$ cat src/rtl/divider_pkg.sv
// Shared constants, FSM state encoding and helpers for the signed
// restoring divider.
package divider_pkg;

    localparam int DIV_WIDTH = 32;
    localparam int DIV_ITER  = 32;
    localparam int CNT_W     = 6;

    typedef enum logic [1:0] {
        IDLE = 2'd0,
        CALC = 2'd1,
        FIX  = 2'd2,
        DONE = 2'd3
    } div_state_t;

    // Magnitude of a two's complement value; the most negative value maps
    // onto itself, which still reads correctly as an unsigned magnitude.
    function automatic logic [DIV_WIDTH-1:0] abs_val(input logic [DIV_WIDTH-1:0] v);
        return v[DIV_WIDTH-1] ? -v : v;
    endfunction

endpackage

$ cat src/rtl/divider_if.sv
// Operand/result bundle between the control unit and the divider.
interface divider_if;
    import divider_pkg::*;

    logic                 DivCtrl;
    logic [DIV_WIDTH-1:0] RegA;
    logic [DIV_WIDTH-1:0] RegB;
    logic [DIV_WIDTH-1:0] HI;
    logic [DIV_WIDTH-1:0] LO;
    logic                 DivDone;
    logic                 DivZero;
    logic                 DivBusy;

    modport master (output DivCtrl, RegA, RegB,
                    input  HI, LO, DivDone, DivZero, DivBusy);
    modport slave  (input  DivCtrl, RegA, RegB,
                    output HI, LO, DivDone, DivZero, DivBusy);
endinterface

$ cat src/rtl/divider_div_step.sv
// One unsigned restoring-division iteration on the remainder:quotient pair.
module div_step
    import divider_pkg::*;
(
    input  logic [DIV_WIDTH-1:0] rem_i,
    input  logic [DIV_WIDTH-1:0] quo_i,
    input  logic [DIV_WIDTH-1:0] dvs_i,
    output logic [DIV_WIDTH-1:0] rem_o,
    output logic [DIV_WIDTH-1:0] quo_o
);

    logic [DIV_WIDTH:0] shifted;
    logic [DIV_WIDTH:0] trial;

    // Remainder stays below the divisor (<= 2^31), so 33 bits hold the
    // shifted value and the trial result's top bit is its sign.
    always_comb begin
        shifted = {rem_i, quo_i[DIV_WIDTH-1]};
        trial   = shifted - {1'b0, dvs_i};
        if (!trial[DIV_WIDTH]) begin
            rem_o = trial[DIV_WIDTH-1:0];
            quo_o = {quo_i[DIV_WIDTH-2:0], 1'b1};
        end else begin
            rem_o = shifted[DIV_WIDTH-1:0];
            quo_o = {quo_i[DIV_WIDTH-2:0], 1'b0};
        end
    end

endmodule

$ cat src/rtl/divider.sv
// Multi-cycle signed divider with MIPS div semantics: 32 restoring steps
// on magnitudes, then a sign fix-up before HI/LO are written.
module divider
    import divider_pkg::*;
(
    input  logic      clock,
    input  logic      reset,
    divider_if.slave  bus
);

    div_state_t           state_q, state_d;
    logic [CNT_W-1:0]     cnt_q, cnt_d;
    logic [DIV_WIDTH-1:0] rem_q, rem_d;
    logic [DIV_WIDTH-1:0] quo_q, quo_d;
    logic [DIV_WIDTH-1:0] dvs_q, dvs_d;
    logic                 sa_q, sa_d;
    logic                 sb_q, sb_d;
    logic [DIV_WIDTH-1:0] hi_q, hi_d;
    logic [DIV_WIDTH-1:0] lo_q, lo_d;
    logic                 zero_q, zero_d;

    logic [DIV_WIDTH-1:0] step_rem;
    logic [DIV_WIDTH-1:0] step_quo;

    div_step u_step (
        .rem_i (rem_q),
        .quo_i (quo_q),
        .dvs_i (dvs_q),
        .rem_o (step_rem),
        .quo_o (step_quo)
    );

    always_comb begin
        state_d = state_q;
        cnt_d   = cnt_q;
        rem_d   = rem_q;
        quo_d   = quo_q;
        dvs_d   = dvs_q;
        sa_d    = sa_q;
        sb_d    = sb_q;
        hi_d    = hi_q;
        lo_d    = lo_q;
        zero_d  = 1'b0;
        unique case (state_q)
            IDLE: begin
                if (bus.DivCtrl) begin
                    if (bus.RegB == '0) begin
                        zero_d = 1'b1;
                    end else begin
                        quo_d   = abs_val(bus.RegA);
                        dvs_d   = abs_val(bus.RegB);
                        rem_d   = '0;
                        sa_d    = bus.RegA[DIV_WIDTH-1];
                        sb_d    = bus.RegB[DIV_WIDTH-1];
                        cnt_d   = '0;
                        state_d = CALC;
                    end
                end
            end
            CALC: begin
                rem_d = step_rem;
                quo_d = step_quo;
                cnt_d = cnt_q + 1'b1;
                if (cnt_q == CNT_W'(DIV_ITER - 1)) state_d = FIX;
            end
            FIX: begin
                // Quotient truncates toward zero; remainder follows the dividend.
                lo_d    = (sa_q ^ sb_q) ? -quo_q : quo_q;
                hi_d    = sa_q ? -rem_q : rem_q;
                state_d = DONE;
            end
            DONE: state_d = IDLE;
            default: state_d = IDLE;
        endcase
    end

    always_ff @(posedge clock) begin
        if (reset) begin
            state_q <= IDLE;
            cnt_q   <= '0;
            rem_q   <= '0;
            quo_q   <= '0;
            dvs_q   <= '0;
            sa_q    <= 1'b0;
            sb_q    <= 1'b0;
            hi_q    <= '0;
            lo_q    <= '0;
            zero_q  <= 1'b0;
        end else begin
            state_q <= state_d;
            cnt_q   <= cnt_d;
            rem_q   <= rem_d;
            quo_q   <= quo_d;
            dvs_q   <= dvs_d;
            sa_q    <= sa_d;
            sb_q    <= sb_d;
            hi_q    <= hi_d;
            lo_q    <= lo_d;
            zero_q  <= zero_d;
        end
    end

    assign bus.HI      = hi_q;
    assign bus.LO      = lo_q;
    assign bus.DivDone = (state_q == DONE);
    assign bus.DivZero = zero_q;
    assign bus.DivBusy = (state_q != IDLE);

endmodule

$ cat src/flat_wrapper.sv
// flat-port wrapper written by rule: the top's interface ports become plain ports
module divider_flat import divider_pkg::*;
  (clock, reset, bus_DivCtrl, bus_RegA, bus_RegB, bus_HI, bus_LO, bus_DivDone, bus_DivZero, bus_DivBusy);
  divider_if bus_i ();
  input  logic clock;
  input  logic reset;
  input wire logic [$bits(bus_i.DivCtrl)-1:0] bus_DivCtrl;
  input wire logic [$bits(bus_i.RegA)-1:0] bus_RegA;
  input wire logic [$bits(bus_i.RegB)-1:0] bus_RegB;
  output wire logic [$bits(bus_i.HI)-1:0] bus_HI;
  output wire logic [$bits(bus_i.LO)-1:0] bus_LO;
  output wire logic [$bits(bus_i.DivDone)-1:0] bus_DivDone;
  output wire logic [$bits(bus_i.DivZero)-1:0] bus_DivZero;
  output wire logic [$bits(bus_i.DivBusy)-1:0] bus_DivBusy;
  assign bus_i.DivCtrl = bus_DivCtrl;
  assign bus_i.RegA = bus_RegA;
  assign bus_i.RegB = bus_RegB;
  assign bus_HI = bus_i.HI;
  assign bus_LO = bus_i.LO;
  assign bus_DivDone = bus_i.DivDone;
  assign bus_DivZero = bus_i.DivZero;
  assign bus_DivBusy = bus_i.DivBusy;
  divider u_core (.clock(clock), .reset(reset), .bus(bus_i));
endmodule
$ cat config.mk
export PLATFORM = asap7
export DESIGN_NAME = divider_flat
export DESIGN_NICKNAME = d
export VERILOG_FILES = /design/src/rtl/divider_pkg.sv /design/src/rtl/divider_if.sv /design/src/rtl/divider_div_step.sv /design/src/rtl/divider.sv /design/src/flat_wrapper.sv
export SDC_FILE = /design/constraint.sdc
export NUM_CORES = 1
export LEC_CHECK = 0
export BUFFER_PORTS_ARGS = -buffer_cell BUFx4_ASAP7_75t_R
export CAP_MARGIN = 20
export CORE_MARGIN = 2
export CORE_UTILIZATION = 50
export CORNER = WC
export CTS_CLUSTER_SIZE = 14
export DETAILED_ROUTE_END_ITERATION = 8
export GPL_TIMING_DRIVEN = 0
export PLACE_DENSITY = 0.69
export RECOVER_POWER = 100
export SLEW_MARGIN = 20
export SYNTH_ARGS = -nofsm -noshare
export SYNTH_HDL_FRONTEND = slang
export SYNTH_SLANG_ARGS = --single-unit
export TNS_END_PERCENT = 50
$ cat constraint.sdc
# times in ps, capacitances in fF
create_clock -name clock -period 937 [get_ports clock]
set_input_delay 46.85 -clock clock [delete_from_list [all_inputs] [get_ports clock]]
set_output_delay 46.85 -clock clock [all_outputs]
set_load 0.5 [all_outputs]
$ cat asap7_excerpts/config.mk
# From asap7/config.mk (excerpt)
# The design's config.mk overrides what is set with ?=.
export DONT_USE_CELLS          = *x1p*_ASAP7* *xp*_ASAP7*
export DONT_USE_CELLS          += SDF* ICG*
export MIN_ROUTING_LAYER       ?= M2
export MIN_CLK_ROUTING_LAYER   ?= M4
export MAX_ROUTING_LAYER       ?= M7
$ cat asap7_excerpts/tech.lef
# From asap7/lef/asap7_tech_1x_201209.lef (excerpt)
LAYER M2
  TYPE ROUTING ;
  DIRECTION HORIZONTAL ;
  WIDTH 0.018 ;
  PITCH 0.045 0.036 ;
END M2
LAYER M3
  TYPE ROUTING ;
  DIRECTION VERTICAL ;
  PITCH 0.036 ;
  WIDTH 0.018 ;
END M3
LAYER M4
  TYPE ROUTING ;
  DIRECTION HORIZONTAL ;
  PITCH 0.048 ;
  WIDTH 0.024 ;
END M4
LAYER M5
  TYPE ROUTING ;
  DIRECTION VERTICAL ;
  PITCH 0.048 ;
  WIDTH 0.024 ;
END M5
LAYER M6
  TYPE ROUTING ;
  DIRECTION HORIZONTAL ;
  PITCH 0.064 ;
  WIDTH 0.032 ;
END M6
LAYER M7
  TYPE ROUTING ;
  DIRECTION VERTICAL ;
  PITCH 0.064 ;
  WIDTH 0.032 ;
  TYPE ROUTING ;
  DIRECTION VERTICAL ;
END M7
# From asap7/lef/asap7sc7p5t_28_R_1x_220121a.lef (excerpt)
SITE asap7sc7p5t
  CLASS CORE ;
  SIZE 0.054 BY 0.270 ;
END asap7sc7p5t
$ cat asap7_excerpts/setRC.tcl
# From asap7/setRC.tcl (excerpt)
# Resistance in kohm and capacitance in fF, per um of wire. Final timing uses extracted values instead.
set_layer_rc -layer M2 -resistance 4.62311E-02 -capacitance 1.84542E-01
set_layer_rc -layer M3 -resistance 3.63251E-02 -capacitance 1.53955E-01
set_layer_rc -layer M4 -resistance 2.03083E-02 -capacitance 1.89434E-01
set_layer_rc -layer M5 -resistance 1.93005E-02 -capacitance 1.71593E-01
set_layer_rc -layer M6 -resistance 1.18619E-02 -capacitance 1.76146E-01
set_layer_rc -layer M7 -resistance 1.25311E-02 -capacitance 1.47030E-01
set_wire_rc -signal -resistance 3.23151E-02 -capacitance 1.73323E-01
set_wire_rc -clock -resistance 5.13971E-02 -capacitance 1.44549E-01
$ cat asap7_excerpts/cells.lib
/* Excerpt of the cell library that the flow read, with its values unchanged. It holds, for a
   selection of cell families, the type with the most total area after synthesis of run 1. Some
   cells of the worst setup path after synthesis of run 1 are included. Some of that path's arcs
   have their delay table, with only the index points near the path's slews and loads. Where several
   tables fit an arc's edges, the slowest sets its delay; tables that set no delay on this path are
   left out. Units and nominal conditions, the same in each file, are given once. Other cells,
   attributes and tables are omitted. */
/* asap7/lib/NLDM/asap7sc7p5t_AO_RVT_SS_nldm_211120.lib.gz */
library (asap7sc7p5t_AO_RVT_SS_nldm_211120) {
  delay_model : table_lookup;
  capacitive_load_unit (1,ff);
  leakage_power_unit : "1pW";
  time_unit : "1ps";
  voltage_unit : "1V";
  nom_temperature : 100;
  nom_voltage : 0.63;
  operating_conditions (PVT_0P63V_100C) {
    process : 1;
    temperature : 100;
    voltage : 0.63;
  }
  lu_table_template (delay_template_7x7_x1) {
    variable_1 : input_net_transition;
    variable_2 : total_output_net_capacitance;
  }
  cell (AO21x1_ASAP7_75t_R) {
    area : 0.08748;
    pin (Y) {
      direction : output;
      function : "(A1 * A2) + (B)";
      timing () {
        related_pin : "A1";
        timing_sense : positive_unate;
        timing_type : combinational;
        cell_fall (delay_template_7x7_x1) {
          index_1 ("20, 40");
          index_2 ("1.44, 2.88");
          values ( \
            "38.566, 46.5066", \
            "44.5827, 52.5318" \
          );
        }
      }
    }
    pin (A1) {
      direction : input;
      capacitance : 0.514506;
    }
    pin (A2) {
      direction : input;
      capacitance : 0.528252;
    }
    pin (B) {
      direction : input;
      capacitance : 0.529141;
    }
  }
}
/* asap7/lib/NLDM/asap7sc7p5t_INVBUF_RVT_SS_nldm_220122.lib.gz */
library (asap7sc7p5t_INVBUF_RVT_SS_nldm_211120) {
  lu_table_template (delay_template_7x7_x1) {
    variable_1 : input_net_transition;
    variable_2 : total_output_net_capacitance;
  }
  cell (BUFx2_ASAP7_75t_R) {
    area : 0.0729;
    leakage_power () {
      value : 1885.9;
    }
    pin (Y) {
      direction : output;
      function : "A";
      timing () {
        related_pin : "A";
        timing_sense : positive_unate;
        timing_type : combinational;
        cell_fall (delay_template_7x7_x1) {
          index_1 ("10, 20");
          index_2 ("1.44, 2.88, 5.76, 11.52");
          values ( \
            "29.3422, 33.9744, 41.8852, 56.3616", \
            "32.9584, 37.607, 45.5072, 60.0092" \
          );
        }
      }
    }
    pin (A) {
      direction : input;
      capacitance : 0.5065;
    }
  }
}
/* asap7/lib/NLDM/asap7sc7p5t_OA_RVT_SS_nldm_211120.lib.gz */
library (asap7sc7p5t_OA_RVT_SS_nldm_211120) {
  lu_table_template (delay_template_7x7_x1) {
    variable_1 : input_net_transition;
    variable_2 : total_output_net_capacitance;
  }
  cell (OA31x2_ASAP7_75t_R) {
    area : 0.2187;
    pin (Y) {
      direction : output;
      function : "(A1 * B1) + (A2 * B1) + (A3 * B1)";
      timing () {
        related_pin : "A1";
        timing_sense : positive_unate;
        timing_type : combinational;
        cell_rise (delay_template_7x7_x1) {
          index_1 ("20, 40");
          index_2 ("1.44, 2.88");
          values ( \
            "44.0823, 50.4466", \
            "51.0581, 57.365" \
          );
        }
      }
    }
    pin (A1) {
      direction : input;
      capacitance : 0.82115;
    }
    pin (A2) {
      direction : input;
      capacitance : 0.825409;
    }
    pin (A3) {
      direction : input;
      capacitance : 1.00409;
    }
    pin (B1) {
      direction : input;
      capacitance : 0.466158;
    }
  }
}
/* asap7/lib/NLDM/asap7sc7p5t_SEQ_RVT_SS_nldm_220123.lib */
library (asap7sc7p5t_SEQ_RVT_SS_nldm_220123) {
  cell (DFFHQNx1_ASAP7_75t_R) {
    area : 0.2916;
    leakage_power () {
      value : 3148.24;
    }
    pin (QN) {
      direction : output;
      function : "IQN";
    }
    pin (CLK) {
      direction : input;
      capacitance : 0.446638;
    }
    pin (D) {
      direction : input;
      capacitance : 0.524726;
    }
    ff (IQN,IQNN) {
      clocked_on : "CLK";
      next_state : "!D";
    }
  }
}
/* asap7/lib/NLDM/asap7sc7p5t_SIMPLE_RVT_SS_nldm_211120.lib.gz */
library (asap7sc7p5t_SIMPLE_RVT_SS_nldm_211120) {
  lu_table_template (delay_template_7x7_x1) {
    variable_1 : input_net_transition;
    variable_2 : total_output_net_capacitance;
  }
  cell (AND2x2_ASAP7_75t_R) {
    area : 0.08748;
    pin (Y) {
      direction : output;
      function : "(A * B)";
      timing () {
        related_pin : "A";
        timing_sense : positive_unate;
        timing_type : combinational;
        cell_fall (delay_template_7x7_x1) {
          index_1 ("10, 20, 40, 80");
          index_2 ("1.44, 2.88, 5.76");
          values ( \
            "31.3607, 36.1011, 44.1189", \
            "34.9035, 39.6551, 47.6741", \
            "42.3114, 47.0452, 55.0957", \
            "54.4402, 59.4088, 67.629" \
          );
        }
      }
    }
    pin (A) {
      direction : input;
      capacitance : 0.447496;
    }
    pin (B) {
      direction : input;
      capacitance : 0.490388;
    }
  }
  cell (MAJx2_ASAP7_75t_R) {
    area : 0.13122;
    pin (Y) {
      direction : output;
      function : "(A * B) + (A * C) + (B * C)";
      timing () {
        related_pin : "C";
        timing_sense : positive_unate;
        timing_type : combinational;
        when : "(!A * B)";
        cell_fall (delay_template_7x7_x1) {
          index_1 ("5, 10, 20, 40");
          index_2 ("1.44, 2.88");
          values ( \
            "40.892, 46.3358", \
            "42.5983, 48.054", \
            "45.5792, 51.0205", \
            "50.9122, 56.3438" \
          );
        }
      }
    }
    pin (A) {
      direction : input;
      capacitance : 0.55588;
    }
    pin (B) {
      direction : input;
      capacitance : 1.04623;
    }
    pin (C) {
      direction : input;
      capacitance : 0.882621;
    }
  }
  cell (NAND2x1_ASAP7_75t_R) {
    area : 0.08748;
    pin (Y) {
      direction : output;
      function : "(!A) + (!B)";
      timing () {
        related_pin : "B";
        timing_sense : negative_unate;
        timing_type : combinational;
        cell_rise (delay_template_7x7_x1) {
          index_1 ("20, 40");
          index_2 ("2.88, 5.76, 11.52");
          values ( \
            "31.8669, 50.5575, 87.4359", \
            "39.2225, 57.8283, 94.6082" \
          );
        }
      }
    }
    pin (A) {
      direction : input;
      capacitance : 0.924899;
    }
    pin (B) {
      direction : input;
      capacitance : 0.924444;
    }
  }
  cell (XNOR2x2_ASAP7_75t_R) {
    area : 0.16038;
    leakage_power () {
      value : 3279.96;
    }
    pin (Y) {
      direction : output;
      function : "(A * B) + (!A * !B)";
    }
    pin (A) {
      direction : input;
      capacitance : 0.902191;
    }
    pin (B) {
      direction : input;
      capacitance : 0.858791;
    }
  }
}
Yosys cells after proc, flatten, opt, wreduce, memory -nomap -nowiden
Index checks and enable logic that the tools add are counted.
{"block": "word_totals", "reg_bits": 171, "wordCells": 55}
{"block": "op_classes", "reduce_logical": 8, "n_mux": 20, "eq_ne": 7, "n_addsub": 6, "bitwise_logic": 4}
{"cell": "32-bit 2-to-1 mux", "count": 9}
{"cell": "32-bit negator", "count": 4}
{"cell": "32-bit case mux with 2 select lines", "count": 2}
{"cell": "33-bit by 32-bit subtractor with 33-bit output", "count": 1}
{"cell": "32-bit zero test", "count": 1}
{"cell": "6-bit 2-to-1 mux", "count": 2}
{"cell": "6-bit case mux with 2 select lines", "count": 1}
{"cell": "3-bit AND reduction", "count": 3}
{"cell": "2-bit case mux with 4 select lines", "count": 1}
{"cell": "6-bit by 1-bit adder with 6-bit output (second input constant)", "count": 1}
{"cell": "6-bit by 5-bit equality test with 1-bit output (second input constant)", "count": 1}
{"cell": "2-bit 2-to-1 mux", "count": 3}
{"cell": "2-bit equality test (second input constant)", "count": 2}
{"cell": "2-bit != test (second input constant)", "count": 2}
{"cell": "2-bit nonzero test", "count": 2}
{"cell": "1-bit inverter", "count": 3}
{"cell": "3-bit OR reduction", "count": 1}
{"cell": "2-bit by 1-bit equality test with 1-bit output (second input constant)", "count": 1}
{"cell": "2-bit zero test", "count": 1}
{"cell": "1-bit 2-to-1 mux", "count": 2}
{"cell": "2-bit by 1-bit != test with 1-bit output (second input constant)", "count": 1}
{"cell": "1-bit bitwise XOR", "count": 1}

Logic depth before layout (Yosys ltp)
Gate-level depths: netlist of run 1.
{"block": "logic_depth", "depth_word": 5, "depth_mapped": 16}

Hierarchy
Synthesis of run 1 repeated with hierarchy kept, for this count alone.
{"block": "unflattened", "cells_unflattened": 1807, "hier_area_um2": 210.900}
{"mod": "divider", "area_per_inst_um2": 158.878, "instances": 1, "cells_each": 1326}
{"mod": "div_step", "area_per_inst_um2": 52.021, "instances": 1, "cells_each": 481}

Worst setup path before layout of run 1
No wires, ideal clock.
{"block": "synth_timing", "kind": "register to register", "start": "register u_core.rem_q[0]", "end": "register u_core.rem_q[20]", "arrival_ps": 713.9, "stages_incl_launch_ff": 15, "path_buffers": 2, "period_less_slack_ps": 742.7, "slack_ps": 194.3, "cell_sequence": "DFFHQNx1 INVx1 FAx1 INVx1 MAJx2 MAJx2 AO21x1 AO211x2 AND2x2 OR3x1 BUFx2 NAND2x1 BUFx2 AND4x1 OA31x2"}
{"block": "synth_via", "elab_chain_len": 3}
{"item": "start, declared", "line_no": "divider.sv:13", "source": "logic [DIV_WIDTH-1:0] rem_q, rem_d;"}
{"item": "start signal, assigned", "line_no": "divider.sv:92", "source": "rem_q <= rem_d;"}
{"item": "33-bit by 32-bit subtractor with 33-bit output", "line_no": "divider_div_step.sv:19", "source": "trial = shifted - {1'b0, dvs_i};"}
{"item": "32-bit 2-to-1 mux", "line_no": "divider_div_step.sv:20", "source": "if (!trial[DIV_WIDTH]) begin"}
{"item": "32-bit case mux with 2 select lines", "line_no": "divider.sv:44", "source": "unique case (state_q)"}
Every way passes these cells.
A chain may end at the register's enable or synchronous reset.

Worst setup path after layout of run 1
{"block": "layout_timing", "start": "register u_core.rem_q[0]", "end": "register u_core.rem_q[13]"}
Same word-level chain as after synthesis.

Cells and area after synthesis of run 1, for the excerpt's cell types
{"cell_type": "DFFHQNx1", "count": 171, "area_um2": 49.864}
{"cell_type": "XNOR2x2", "count": 124, "area_um2": 19.887}
{"cell_type": "BUFx2", "count": 221, "area_um2": 16.111}
{"cell_type": "AO21x1", "count": 156, "area_um2": 13.647}
{"cell_type": "NAND2x1", "count": 103, "area_um2": 9.010}
{"cell_type": "AND2x2", "count": 76, "area_um2": 6.648}
{"cell_type": "MAJx2", "count": 14, "area_um2": 1.837}
{"cell_type": "OA31x2", "count": 8, "area_um2": 1.750}
{"cell_type": "types not in the excerpt (29)", "count": 712, "area_um2": 71.836}
{"cell_type": "total", "count": 1585, "area_um2": 190.590}

Cell delays on the worst setup path before layout of run 1
No wires, ideal clock.
{"block": "synth_launch", "kind": "register to register", "launch_clock_arrival_ps": 0.0}
{"cell_type": "DFFHQNx1", "pins": "CLK to QN", "edges": "rise to rise", "in_slew_ps": 0.0, "fanout": 7, "output_load_fF": 3.84, "arc_delay_ps": 94.3, "out_arrival_ps": 94.3}
{"cell_type": "INVx1", "pins": "A to Y", "edges": "rise to fall", "in_slew_ps": 71.7, "fanout": 4, "output_load_fF": 3.31, "arc_delay_ps": 44.0, "out_arrival_ps": 138.3}
{"cell_type": "FAx1", "pins": "B to CON", "edges": "fall to rise", "in_slew_ps": 48.5, "fanout": 2, "output_load_fF": 1.48, "arc_delay_ps": 54.0, "out_arrival_ps": 192.3}
{"cell_type": "INVx1", "pins": "A to Y", "edges": "rise to fall", "in_slew_ps": 77.5, "fanout": 1, "output_load_fF": 0.88, "arc_delay_ps": 25.6, "out_arrival_ps": 217.9}
{"cell_type": "MAJx2", "pins": "C to Y", "edges": "fall to fall", "in_slew_ps": 27.1, "fanout": 1, "output_load_fF": 0.88, "arc_delay_ps": 45.4, "out_arrival_ps": 263.3}
{"cell_type": "MAJx2", "pins": "C to Y", "edges": "fall to fall", "in_slew_ps": 17.2, "fanout": 3, "output_load_fF": 2.18, "arc_delay_ps": 47.5, "out_arrival_ps": 310.8}
{"cell_type": "AO21x1", "pins": "A1 to Y", "edges": "fall to fall", "in_slew_ps": 23.9, "fanout": 4, "output_load_fF": 2.61, "arc_delay_ps": 46.2, "out_arrival_ps": 357.0}
{"cell_type": "AO211x2", "pins": "A1 to Y", "edges": "fall to fall", "in_slew_ps": 33.2, "fanout": 5, "output_load_fF": 3.05, "arc_delay_ps": 47.6, "out_arrival_ps": 404.6}
{"cell_type": "AND2x2", "pins": "A to Y", "edges": "fall to fall", "in_slew_ps": 24.7, "fanout": 2, "output_load_fF": 1.02, "arc_delay_ps": 35.3, "out_arrival_ps": 439.8}
{"cell_type": "OR3x1", "pins": "B to Y", "edges": "fall to fall", "in_slew_ps": 13.6, "fanout": 1, "output_load_fF": 0.51, "arc_delay_ps": 42.6, "out_arrival_ps": 482.5}
{"cell_type": "BUFx2", "pins": "A to Y", "edges": "fall to fall", "in_slew_ps": 17.0, "fanout": 10, "output_load_fF": 5.61, "arc_delay_ps": 44.0, "out_arrival_ps": 526.5}
{"cell_type": "NAND2x1", "pins": "B to Y", "edges": "fall to rise", "in_slew_ps": 34.8, "fanout": 6, "output_load_fF": 2.90, "arc_delay_ps": 37.4, "out_arrival_ps": 563.9}
{"cell_type": "BUFx2", "pins": "A to Y", "edges": "rise to rise", "in_slew_ps": 54.1, "fanout": 10, "output_load_fF": 5.93, "arc_delay_ps": 55.9, "out_arrival_ps": 619.8}
{"cell_type": "AND4x1", "pins": "C to Y", "edges": "rise to rise", "in_slew_ps": 48.0, "fanout": 1, "output_load_fF": 0.81, "arc_delay_ps": 52.0, "out_arrival_ps": 671.8}
{"cell_type": "OA31x2", "pins": "A1 to Y", "edges": "rise to rise", "in_slew_ps": 25.9, "fanout": 1, "output_load_fF": 0.52, "arc_delay_ps": 42.1, "out_arrival_ps": 713.9}
{"block": "synth_path_end", "arrival_ps": 713.9, "t_required_ps": 908.2, "slack_ps": 194.3}

==> flow_metrics.tcl, run 1 <==
set metrics [dict create \
    grt.m2_usage_pct 25.5 \
    routed_via_density 7.74 \
    finalWorstPathRequiredPeriod_ps 842 \
    report.power.total_mw 0.696 \
    synth_cells 1585 \
    clock_latency_ps 131 \
    synth-warning-count 1 \
    path_class "flop to flop" \
    dp_slack_ps 80.7 \
    startpoint "u_core.rem_q[0]" \
    drc 0 \
    clk_pin_slew_worst_paths_ps 29 \
    setup_ws_ps 94.9 \
    power_leakage_nw 3040 \
    numCtsBuffers 17 \
    final_area_um2 215 \
    first_global_vias 12468 \
    worst_path_arrival_ps 949 \
    syn_area_um2 191 \
    slowest_stage "DFFHQNx1_ASAP7_75t_R" \
    cts_setup_buffers 0 \
    ys_ff_latch 171 \
    die_height_um 23.5 \
    syn-num-nets 1653 \
    grt_setup_unrepaired "false" \
    ant_nets 0 \
    die_area_um2 553 \
    critical_path_required_ps 1044 \
    grt_overflow 0 \
    clock-sinks 171 \
    ys_seq_area_share_pct 26.2 \
    placed_area_um2 208 \
    dieWidth_um 23.5 \
    max_fo_critical_path 10 \
    starting_drc_count_in_detailed_routing 278 \
    period_share_pct 89.9 \
    syn_area_per_cell_um2 0.120 \
    cpPeakStageDelay_ps 121 \
    combined_flip_flop_and_latch_cell_area_um2 49.9 \
    finalHoldViolCount 0 \
    cts_tree "done" \
    max_slew.worst_pin.slew_ps 132 \
    rr_worst_depth 14 \
    max_freq_ghz 1.19 \
    grt_pass1_wl_mm 6.96 \
    top_level_ports 134 \
    fin_util_pct 57.8 \
    critical_path.endpoint "u_core.rem_q[13]" \
    pin_count_of_the_biggest_net_entering_global_routing 17 \
    htreeDepth 4 \
    grt_resource_usage_total_pct 9.80 \
    critPathCaptureType "flop" \
    final_layout_size_suffix_gt1_share_pct 52.4 \
    cts_buffer_depth 2 \
    r2r_end "u_core.rem_q[13]" \
    pwr_density_cell_nw_per_um2 3230 \
    ys.flop_type "DFFHQNx1_ASAP7_75t_R" \
    r2r_start "u_core.rem_q[0]" \
    port-buffer-count 131 \
    irDropWorstVdd_v 0.00126 \
    n_antenna_cell 0 \
    hold_path.class "primary input to flop" \
    clock-skew-final_ps 9.94 \
    wl_mm 4.66 \
    start_util_pct 51.1 \
    global_route.peak_usage_layer "M2" \
    layout.filler_cells 1988 \
    ys_async_sr_fraction_pct 0 \
    final_nets 1817 \
    areaGrowthSynthToFinish_pct 13.1 \
    core-area_um2 373 \
    via_count 14744 \
    grt_util_m3_pct 17.3 \
    slew_viol_final 0 \
    reg2reg_setup_slack_ps 95 \
    clockRootBuffer "BUFx4_ASAP7_75t_R" \
    startpoint_class "flop" \
    cts-resized-gates 0 \
    totalNegativeSetupSlack_ps 0 \
    routed_wire_length_per_instance_um 2.45 \
    yosysUniqueCellTypes 37 \
    area_of_combinational_cells_with_multiple_inputs_um2 119 \
    row_cnt 71 \
    drt_pass1_iterations 4 \
    gr-usage-m4_pct 2.70 \
    relSlewSlack_pct 58.7 \
    worstPathCellList "INVx1 > FAx1 > INVx1 > MAJx2 > MAJx2 > AO21x1 > AO211x2 > AND2x2 > OR3x1 > BUFx2 > NAND2x1 > BUFx2 > AND4x1 > OA31x2" \
    drv_cap 0 \
    run_status "complete, no violations" \
    gp_congestion 0.633 \
    place_hpwl_mm 3.85 \
    setup_viol_count_final 0 \
]
-- kinds of logic after synthesis --
kind of cell	after synthesis	share of synthesized area (%)
AOI/OAI and AO/OA	488	28.4
adders and majority gates	15	1.07
xor gates and xnor gates	176	14.8
and+or+nand+nor	379	18.0
buffers and inverters	356	11.6
DFF	171	26.2
-- per-stage QoR --
| stage | std cells | hold slack [ps] |
|---|---|---|
| 5_1_grt | 1904 | 5.43 |
| 2_1_floorplan | 1585 | 61.3 |
| 6_report | 1904 | 12.7 |
| 4_1_cts | 1903 | 2.86 |
| 3_3_place_gp | 1858 | 100 |
| 3_5_place_dp | 1858 | 101 |
-- worst max-delay path: cells and delay by family (launching register included) --
family / cells / cell delay (ps)
buf+inv: 4 / 202
simple gates: 4 / 184
fa+ha+maj: 3 / 159
compound gates: 3 / 147
flops: 1 / 121
-- cell usage after synthesis (2+ instances only) --
library cell	number	area share [%]
AND5x1_ASAP7_75t_R	8	0.49
OR2x2_ASAP7_75t_R	29	1.3
AO32x1_ASAP7_75t_R	31	1.9
NOR2x1_ASAP7_75t_R	22	1.0
OR4x1_ASAP7_75t_R	7	0.37
OR5x2_ASAP7_75t_R	2	0.14
BUFx2_ASAP7_75t_R	221	8.5
AOI21x1_ASAP7_75t_R	19	1.2
OAI21x1_ASAP7_75t_R	25	1.5
OR4x2_ASAP7_75t_R	4	0.24
AOI22x1_ASAP7_75t_R	2	0.15
XNOR2x2_ASAP7_75t_R	124	10
NOR3x1_ASAP7_75t_R	2	0.17
XOR2x2_ASAP7_75t_R	52	4.4
AO22x1_ASAP7_75t_R	7	0.48
AND3x1_ASAP7_75t_R	49	2.2
AND4x1_ASAP7_75t_R	18	0.96
DFFHQNx1_ASAP7_75t_R	171	26
MAJx2_ASAP7_75t_R	14	0.96
OA21x2_ASAP7_75t_R	75	4.0
OR3x1_ASAP7_75t_R	51	2.3
OR5x1_ASAP7_75t_R	6	0.37
OA31x2_ASAP7_75t_R	8	0.92
INVx1_ASAP7_75t_R	134	3.1
AOI211x1_ASAP7_75t_R	18	1.7
NAND2x1_ASAP7_75t_R	103	4.7
AO211x2_ASAP7_75t_R	3	0.37
AND2x2_ASAP7_75t_R	76	3.5
AO21x1_ASAP7_75t_R	156	7.2
AO221x1_ASAP7_75t_R	6	0.46
OA211x2_ASAP7_75t_R	136	8.3
-- how the worst min path moves through the flow --
stage,cells after the start,from,endpoint
2_1_floorplan,1,bus_DivCtrl,u_core.bus.DivZero
3_3_place_gp,1,u_core.quo_q[4],u_core.quo_q[4]
3_5_place_dp,1,u_core.quo_q[4],u_core.quo_q[4]
4_1_cts,4,bus_RegB[24],u_core.dvs_q[25]
5_1_grt,3,bus_RegB[0],u_core.dvs_q[0]
6_report,3,bus_RegB[0],u_core.dvs_q[0]
-- state kept, by name, summed over array words and instances, names as in the netlist --
name                count
u_core.rem_q           32
u_core.quo_q           32
u_core.dvs_q           32
u_core.state_q          2
u_core.sb_q             1
u_core.cnt_q            6
u_core.bus.HI          32
u_core.bus.DivZero      1
u_core.bus.LO          32
u_core.sa_q             1
-- routing by layer --
metal | routed length, µm | share of wire (%) | vias to the layer above
M2 | 2020 | 43 | 7986
M7 | 0 | 0 | -
M3 | 2000 | 43 | 943
M5 | 150 | 3.2 | 2
M4 | 490 | 11 | 116
M1 | - | - | 5697
M6 | 0 | 0 | 0
-- cell usage in the layout, fill, tap and decap left out, types with 75 or more instances in the layout --
master | netlist | final
BUFx2_ASAP7_75t_R | 221 | 237
DFFHQNx1_ASAP7_75t_R | 171 | 171
AO21x1_ASAP7_75t_R | 156 | 156
OA211x2_ASAP7_75t_R | 136 | 136
INVx1_ASAP7_75t_R | 134 | 134
BUFx4_ASAP7_75t_R | 0 | 132
XNOR2x2_ASAP7_75t_R | 124 | 124
NAND2x1_ASAP7_75t_R | 103 | 104
AND2x2_ASAP7_75t_R | 76 | 76
OA21x2_ASAP7_75t_R | 75 | 75
-- area by class of cell --
type	count	area share [%]
Clock buffer	25	2.46
Clock inverter	7	0.528
Tap cell	142	1.92
Timing Repair Buffer	145	6.68
Buffer	222	7.51
Sequential cell	171	23.1
Multi-Input combinational cell	1058	55.0
Inverter	134	2.72
-- repair_timing --
| action | 4_1_cts | 5_1_grt |
|---|---|---|
| setup endpoints to repair | 0 | 0 |
| hold buffers | 13 | 1 |
| endpoints found under the hold margin | 9 | 1 |
-- where the power goes --
part | internal [mW] | switching (mW)
Sequential | 0.187 | 0.0161
Clock | 0.0966 | 0.0685
Combinational | 0.181 | 0.144
Power figures use the tool's default switching activity.
==> run 2: changes to the inputs <==
--- a/config.mk
+++ b/config.mk
@@ -8,12 +8,12 @@
 export BUFFER_PORTS_ARGS = -buffer_cell BUFx4_ASAP7_75t_R
 export CAP_MARGIN = 20
 export CORE_MARGIN = 2
-export CORE_UTILIZATION = 50
+export CORE_UTILIZATION = 45
 export CORNER = WC
 export CTS_CLUSTER_SIZE = 14
 export DETAILED_ROUTE_END_ITERATION = 8
 export GPL_TIMING_DRIVEN = 0
-export PLACE_DENSITY = 0.69
+export PLACE_DENSITY = 0.63
 export RECOVER_POWER = 100
 export SLEW_MARGIN = 20
 export SYNTH_ARGS = -nofsm -noshare
==> flow_metrics.tcl, run 2 (synthesis gave the netlist of run 1 again) <==
set metrics [dict create \
    clockRootBuffer "BUFx4_ASAP7_75t_R" \
    drv_cap 0 \
    relSlewSlack_pct 57.1 \
    cts_buffer_depth 2 \
    area_of_combinational_cells_with_multiple_inputs_um2 119 \
    slew_viol_final 0 \
    layout.cells.most_common_list "BUFx2_ASAP7_75t_R, DFFHQNx1_ASAP7_75t_R, AO21x1_ASAP7_75t_R" \
    clk_pin_slew_worst_paths_ps 24 \
    cpPeakStageDelay_ps 114 \
    p_comb_share_pct 47.5 \
    clock-sinks 171 \
    irDropWorstVdd_v 0.000973 \
    grt_resource_usage_total_pct 9.21 \
    dp.cells 1866 \
    final_nets 1817 \
    combined_flip_flop_and_latch_cell_area_um2 49.9 \
    pwr_density_cell_nw_per_um2 3210 \
    r2r_end "u_core.rem_q[13]" \
    power_leakage_nw 3030 \
    routed_wire_length_per_instance_um 2.49 \
    hold_path_startpoint "bus_RegB[0]" \
    starting_drc_count_in_detailed_routing 300 \
    clock_power_share_pct 22.9 \
    startpoint_class "flop" \
    port-buffer-count 131 \
    clock_latency_ps 132 \
    core-area_um2 416 \
    gp_congestion 0.599 \
    critical_path_required_ps 1046 \
    layoutNonFillerInstCount 1908 \
    pin_count_of_the_biggest_net_entering_global_routing 17 \
    rr_worst_depth 14 \
    drc 0 \
    reg2reg_setup_slack_ps 107 \
    grt_setup_unrepaired "false" \
    die_height_um 24.6 \
    top_level_ports 134 \
    cp_top_family "buffers and inverters" \
    path_class "flop to flop" \
    drt_pass1_iterations 4 \
    net_switching_power_mw 0.222 \
    max_slew.worst_pin.slew_ps 137 \
    dieWidth_um 24.6 \
    wl_mm 4.76 \
    setup_viol_count_final 0 \
    period_share_pct 88.6 \
    worst_path_arrival_ps 940 \
    die_area_um2 604 \
    row_cnt 75 \
    start_util_pct 45.9 \
    ant_nets 0 \
    holdPathStages 3 \
    r2r_start "u_core.rem_q[0]" \
    grt_pass1_wl_mm 7.09 \
    final_layout_size_suffix_gt1_share_pct 52.3 \
    routed_via_density 7.72 \
    hold_path.class "primary input to flop" \
    place_hpwl_mm 3.93 \
    power_switching_share_pct 32.1 \
    layout.filler_cells 2238 \
    clock-skew-final_ps 8.73 \
    htreeDepth 4 \
    slowest_stage "DFFHQNx1_ASAP7_75t_R" \
    n_antenna_cell 0 \
    power.share.sequential_pct 29.6 \
    first_global_vias 12368 \
    cts-resized-gates 0 \
    run_status "complete, no violations" \
    via_count 14735 \
    cts_tree "done" \
    numCtsBuffers 17 \
    areaGrowthSynthToFinish_pct 12.9 \
    max_freq_ghz 1.20 \
    finalHoldViolCount 0 \
    cellInternalPower_mw 0.465 \
    critPathCaptureType "flop" \
    max_fo_critical_path 10 \
    holdPathEnd "u_core.dvs_q[0]" \
    hold_buffers 13 \
    totalNegativeSetupSlack_ps 0 \
    fin_util_pct 51.8 \
    cts_setup_buffers 0 \
    grt_overflow 0 \
    finalWorstPathRequiredPeriod_ps 830 \
    layout.cells.most_common "BUFx2_ASAP7_75t_R" \
    buffering_stage_count_on_the_worst_path_with_inverters_included 4 \
    worstPathCellList "INVx1 > FAx1 > INVx1 > MAJx2 > MAJx2 > AO21x1 > AO211x2 > AND2x2 > OR3x1 > BUFx2 > NAND2x1 > BUFx2 > AND4x1 > OA31x2" \
]
[run 2: changes by cell type in the layout (fill, tap and decap cells not counted), moves of 2 or more]
cell | before | now
BUFx10_ASAP7_75t_R | 17 | 21
BUFx4f_ASAP7_75t_R | 3 | 1
INVx3_ASAP7_75t_R | 2 | 0
INVx5_ASAP7_75t_R | 2 | 0
[run 2: worst max-delay path by stage]
stage / start / endpoint / slack, ps / cells past startpoint
final: u_core.rem_q[0] / u_core.rem_q[13] / 107 / 14
after global routing: u_core.rem_q[0] / u_core.rem_q[20] / 75 / 14
after CTS: u_core.rem_q[0] / u_core.rem_q[20] / 107 / 14
after detailed placement: bus_RegB[2] / u_core.quo_q[12] / 77 / 12
after global placement: bus_RegB[3] / u_core.quo_q[12] / 75 / 12
after floorplan: u_core.rem_q[0] / u_core.rem_q[20] / 194 / 14
[run 2: stage by stage]
step	power, mW	cell area (µm²)	hold WS [ps]	worst slack (ps)
after global routing	0.711	215	0.836	75.0
after global placement	0.533	208	100	74.7
after detailed placement	0.535	208	102	76.7
after CTS	0.690	215	1.13	107
after floorplan	0.489	191	61.3	194
final	0.690	215	9.97	107
[run 2: layer usage]
layer	vias to the layer above	global-route usage (%)	wire length, µm
M4	110	2.88	435
M5	2	2.24	134
M1	5693	-	-
M3	863	16.2	2060
M6	0	0	0
M2	8067	23.8	2130
M7	-	0	0
[run 2: area by class of cell]
type	instances	share of cell area [%]
plain buffers	222	7.52
clock buffers	27	2.57
clock inverters	1	0.149
inverters	134	2.72
multi-input cells	1058	55.1
flip-flops and latches	171	23.2
well taps	150	2.03
repair buffers	145	6.69
[run 2: tightest hold or removal path: cells and delay by family]
kind	cells	cell delay, ps
buffers and inverters	2	66
AO/OA/AOI/OAI	1	48
[run 2: power groups by stage]
stage / registers [mW] / clock network [mW] / logic [mW]
global route: 0.205 / 0.165 / 0.341
finish: 0.204 / 0.158 / 0.328
global placement: 0.209 / 0 / 0.324
detailed placement: 0.209 / 0 / 0.325
CTS: 0.204 / 0.160 / 0.327
floorplan: 0.205 / 0 / 0.284
==> run 3: changes to the inputs <==
--- a/config.mk
+++ b/config.mk
@@ -8,12 +8,12 @@
 export BUFFER_PORTS_ARGS = -buffer_cell BUFx4_ASAP7_75t_R
 export CAP_MARGIN = 20
 export CORE_MARGIN = 2
-export CORE_UTILIZATION = 45
+export CORE_UTILIZATION = 55
 export CORNER = WC
 export CTS_CLUSTER_SIZE = 14
 export DETAILED_ROUTE_END_ITERATION = 8
 export GPL_TIMING_DRIVEN = 0
-export PLACE_DENSITY = 0.63
+export PLACE_DENSITY = 0.74
 export RECOVER_POWER = 100
 export SLEW_MARGIN = 20
 export SYNTH_ARGS = -nofsm -noshare
==> flow_metrics.tcl, run 3 (synthesis gave the netlist of run 1 again) <==
set metrics [dict create \
    clk_pin_slew_worst_paths_ps 26 \
    gp_congestion 0.639 \
    r2r_end "u_core.rem_q[13]" \
    cts-resized-gates 0 \
    irDropWorstVdd_v 0.00171 \
    global_route.peak_usage_layer "M2" \
    place_hpwl_mm 3.81 \
    worstPathCellList "INVx1 > FAx1 > INVx1 > MAJx2 > MAJx2 > AO21x1 > AO211x2 > AND2x2 > OR3x1 > BUFx2 > NAND2x1 > BUFx2 > AND4x1 > OA31x2" \
    report.power.total_mw 0.726 \
    grt_util_m3_pct 19.0 \
    holdPathStages 4 \
    relSlewSlack_pct 55.4 \
    wl_mm 4.60 \
    drt_pass1_iterations 6 \
    combined_flip_flop_and_latch_cell_area_um2 49.9 \
    numCtsBuffers 17 \
    starting_drc_count_in_detailed_routing 378 \
    drc 0 \
    die_area_um2 511 \
    routed_wire_length_per_instance_um 2.42 \
    critPathCaptureType "flop" \
    finalWorstPathRequiredPeriod_ps 831 \
    htreeDepth 4 \
    die_height_um 22.6 \
    start_util_pct 56.0 \
    n_antenna_cell 0 \
    worst_path_arrival_ps 937 \
    hold_path.class "primary input to flop" \
    rr_worst_depth 14 \
    final_nets 1816 \
    buffering_stage_count_on_the_worst_path_with_inverters_included 4 \
    clockRootBuffer "BUFx4_ASAP7_75t_R" \
    routed_via_density 7.77 \
    drv_cap 0 \
    grt_overflow 0 \
    via_count 14734 \
    clock-sinks 171 \
    setup_viol_count_final 0 \
    ant_nets 0 \
    clock_latency_ps 128 \
    dieWidth_um 22.6 \
    grt_setup_unrepaired "false" \
    fin_hold_ws_ps 8.51 \
    startpoint_class "flop" \
    core-area_um2 340 \
    first_global_vias 12433 \
    holdPathEnd "u_core.dvs_q[25]" \
    pin_count_of_the_biggest_net_entering_global_routing 17 \
    totalNegativeSetupSlack_ps 0 \
    layout.cells.most_common "BUFx2_ASAP7_75t_R" \
    layout.filler_cells 1808 \
    path_class "flop to flop" \
    critical_path_required_ps 1042 \
    cts_tree "done" \
    r2r_start "u_core.rem_q[0]" \
    grt_pass1_wl_mm 6.91 \
    cts_buffer_depth 2 \
    grt_resource_usage_total_pct 10.6 \
    reg2reg_setup_slack_ps 106 \
    period_share_pct 88.7 \
    area_of_combinational_cells_with_multiple_inputs_um2 119 \
    cp_top_family "buffers and inverters" \
    row_cnt 68 \
    top_level_ports 134 \
    pwr_density_cell_nw_per_um2 3350 \
    run_status "complete, no violations" \
    gr-usage-m4_pct 2.85 \
    max_fo_critical_path 10 \
    power_leakage_nw 3070 \
    finalHoldViolCount 0 \
    clock-skew-final_ps 9.24 \
    slowest_stage "DFFHQNx1_ASAP7_75t_R" \
    layout.cells.most_common_list "BUFx2_ASAP7_75t_R, DFFHQNx1_ASAP7_75t_R, AO21x1_ASAP7_75t_R" \
    max_freq_ghz 1.20 \
    slew_viol_final 0 \
    hold_path_startpoint "bus_RegB[24]" \
    max_slew.worst_pin.slew_ps 143 \
    cpPeakStageDelay_ps 119 \
    grt.m2_usage_pct 27.5 \
    final_layout_size_suffix_gt1_share_pct 52.4 \
    areaGrowthSynthToFinish_pct 13.6 \
    port-buffer-count 131 \
]
## run 3: cell types whose count changed in the layout (fill, tap and decap cells not counted), sizes merged
cell,before,now
CKINVDC,1,2
INV,134,135
BUF,394,395
## run 3: where the power goes
group	switching (mW)	internal, mW	leakage, nW
combinational	0.143	0.181	2460
sequential	0.0160	0.187	451
clock	0.0677	0.128	156
total	0.227	0.496	3070
## run 3: worst max-delay path by stage
stage                       end  depth (start not counted)  slack (ps)            start
2_1_floorplan  u_core.rem_q[20]                         14         194  u_core.rem_q[0]
3_3_place_gp   u_core.quo_q[12]                         12          84      bus_RegB[3]
3_5_place_dp   u_core.quo_q[12]                         12          79      bus_RegB[2]
4_1_cts        u_core.rem_q[13]                         14         108  u_core.rem_q[0]
5_1_grt        u_core.rem_q[13]                         14          74  u_core.rem_q[0]
6_report       u_core.rem_q[13]                         14         106  u_core.rem_q[0]
## run 3: area by class of cell
class / instances / area share (%)
clock inverter: 3 / 0.343
buffer: 222 / 7.47
tap: 136 / 1.83
timing repair buffer: 144 / 6.61
clock buffer: 29 / 3.26
inverter: 134 / 2.71
sequential: 171 / 23.0
multi-input combinational: 1058 / 54.8
## run 3: per-layer routing
metal	routed length, µm	vias up
M7	0	-
M6	0	0
M5	133	0
M4	547	117
M3	1990	971
M2	1920	7951
M1	-	5695
## run 3: worst register-to-register path, delay by kind of cell (launching register included)
| kind | cells | stage delay (ps) |
|---|---|---|
| simple gates | 4 | 187 |
| buf+inv | 4 | 199 |
| flops | 1 | 119 |
| fa+ha+maj | 3 | 159 |
| compound gates | 3 | 146 |
## run 3: metrics by stage
stage	cell area (µm²)	cells	util, %	setup WS, ps
after CTS	217	1896	63.7	108
final	217	1897	63.7	106
after global routing	217	1897	63.7	74.5
after detailed placement	208	1852	61.1	79.5
after global placement	208	1852	61.1	83.6
after floorplan	191	1585	-	194
## run 3: timing repair
item	in CTS	in global routing
setup buffers	0	0
hold buffers	12	1
hold endpoints to repair	7	1
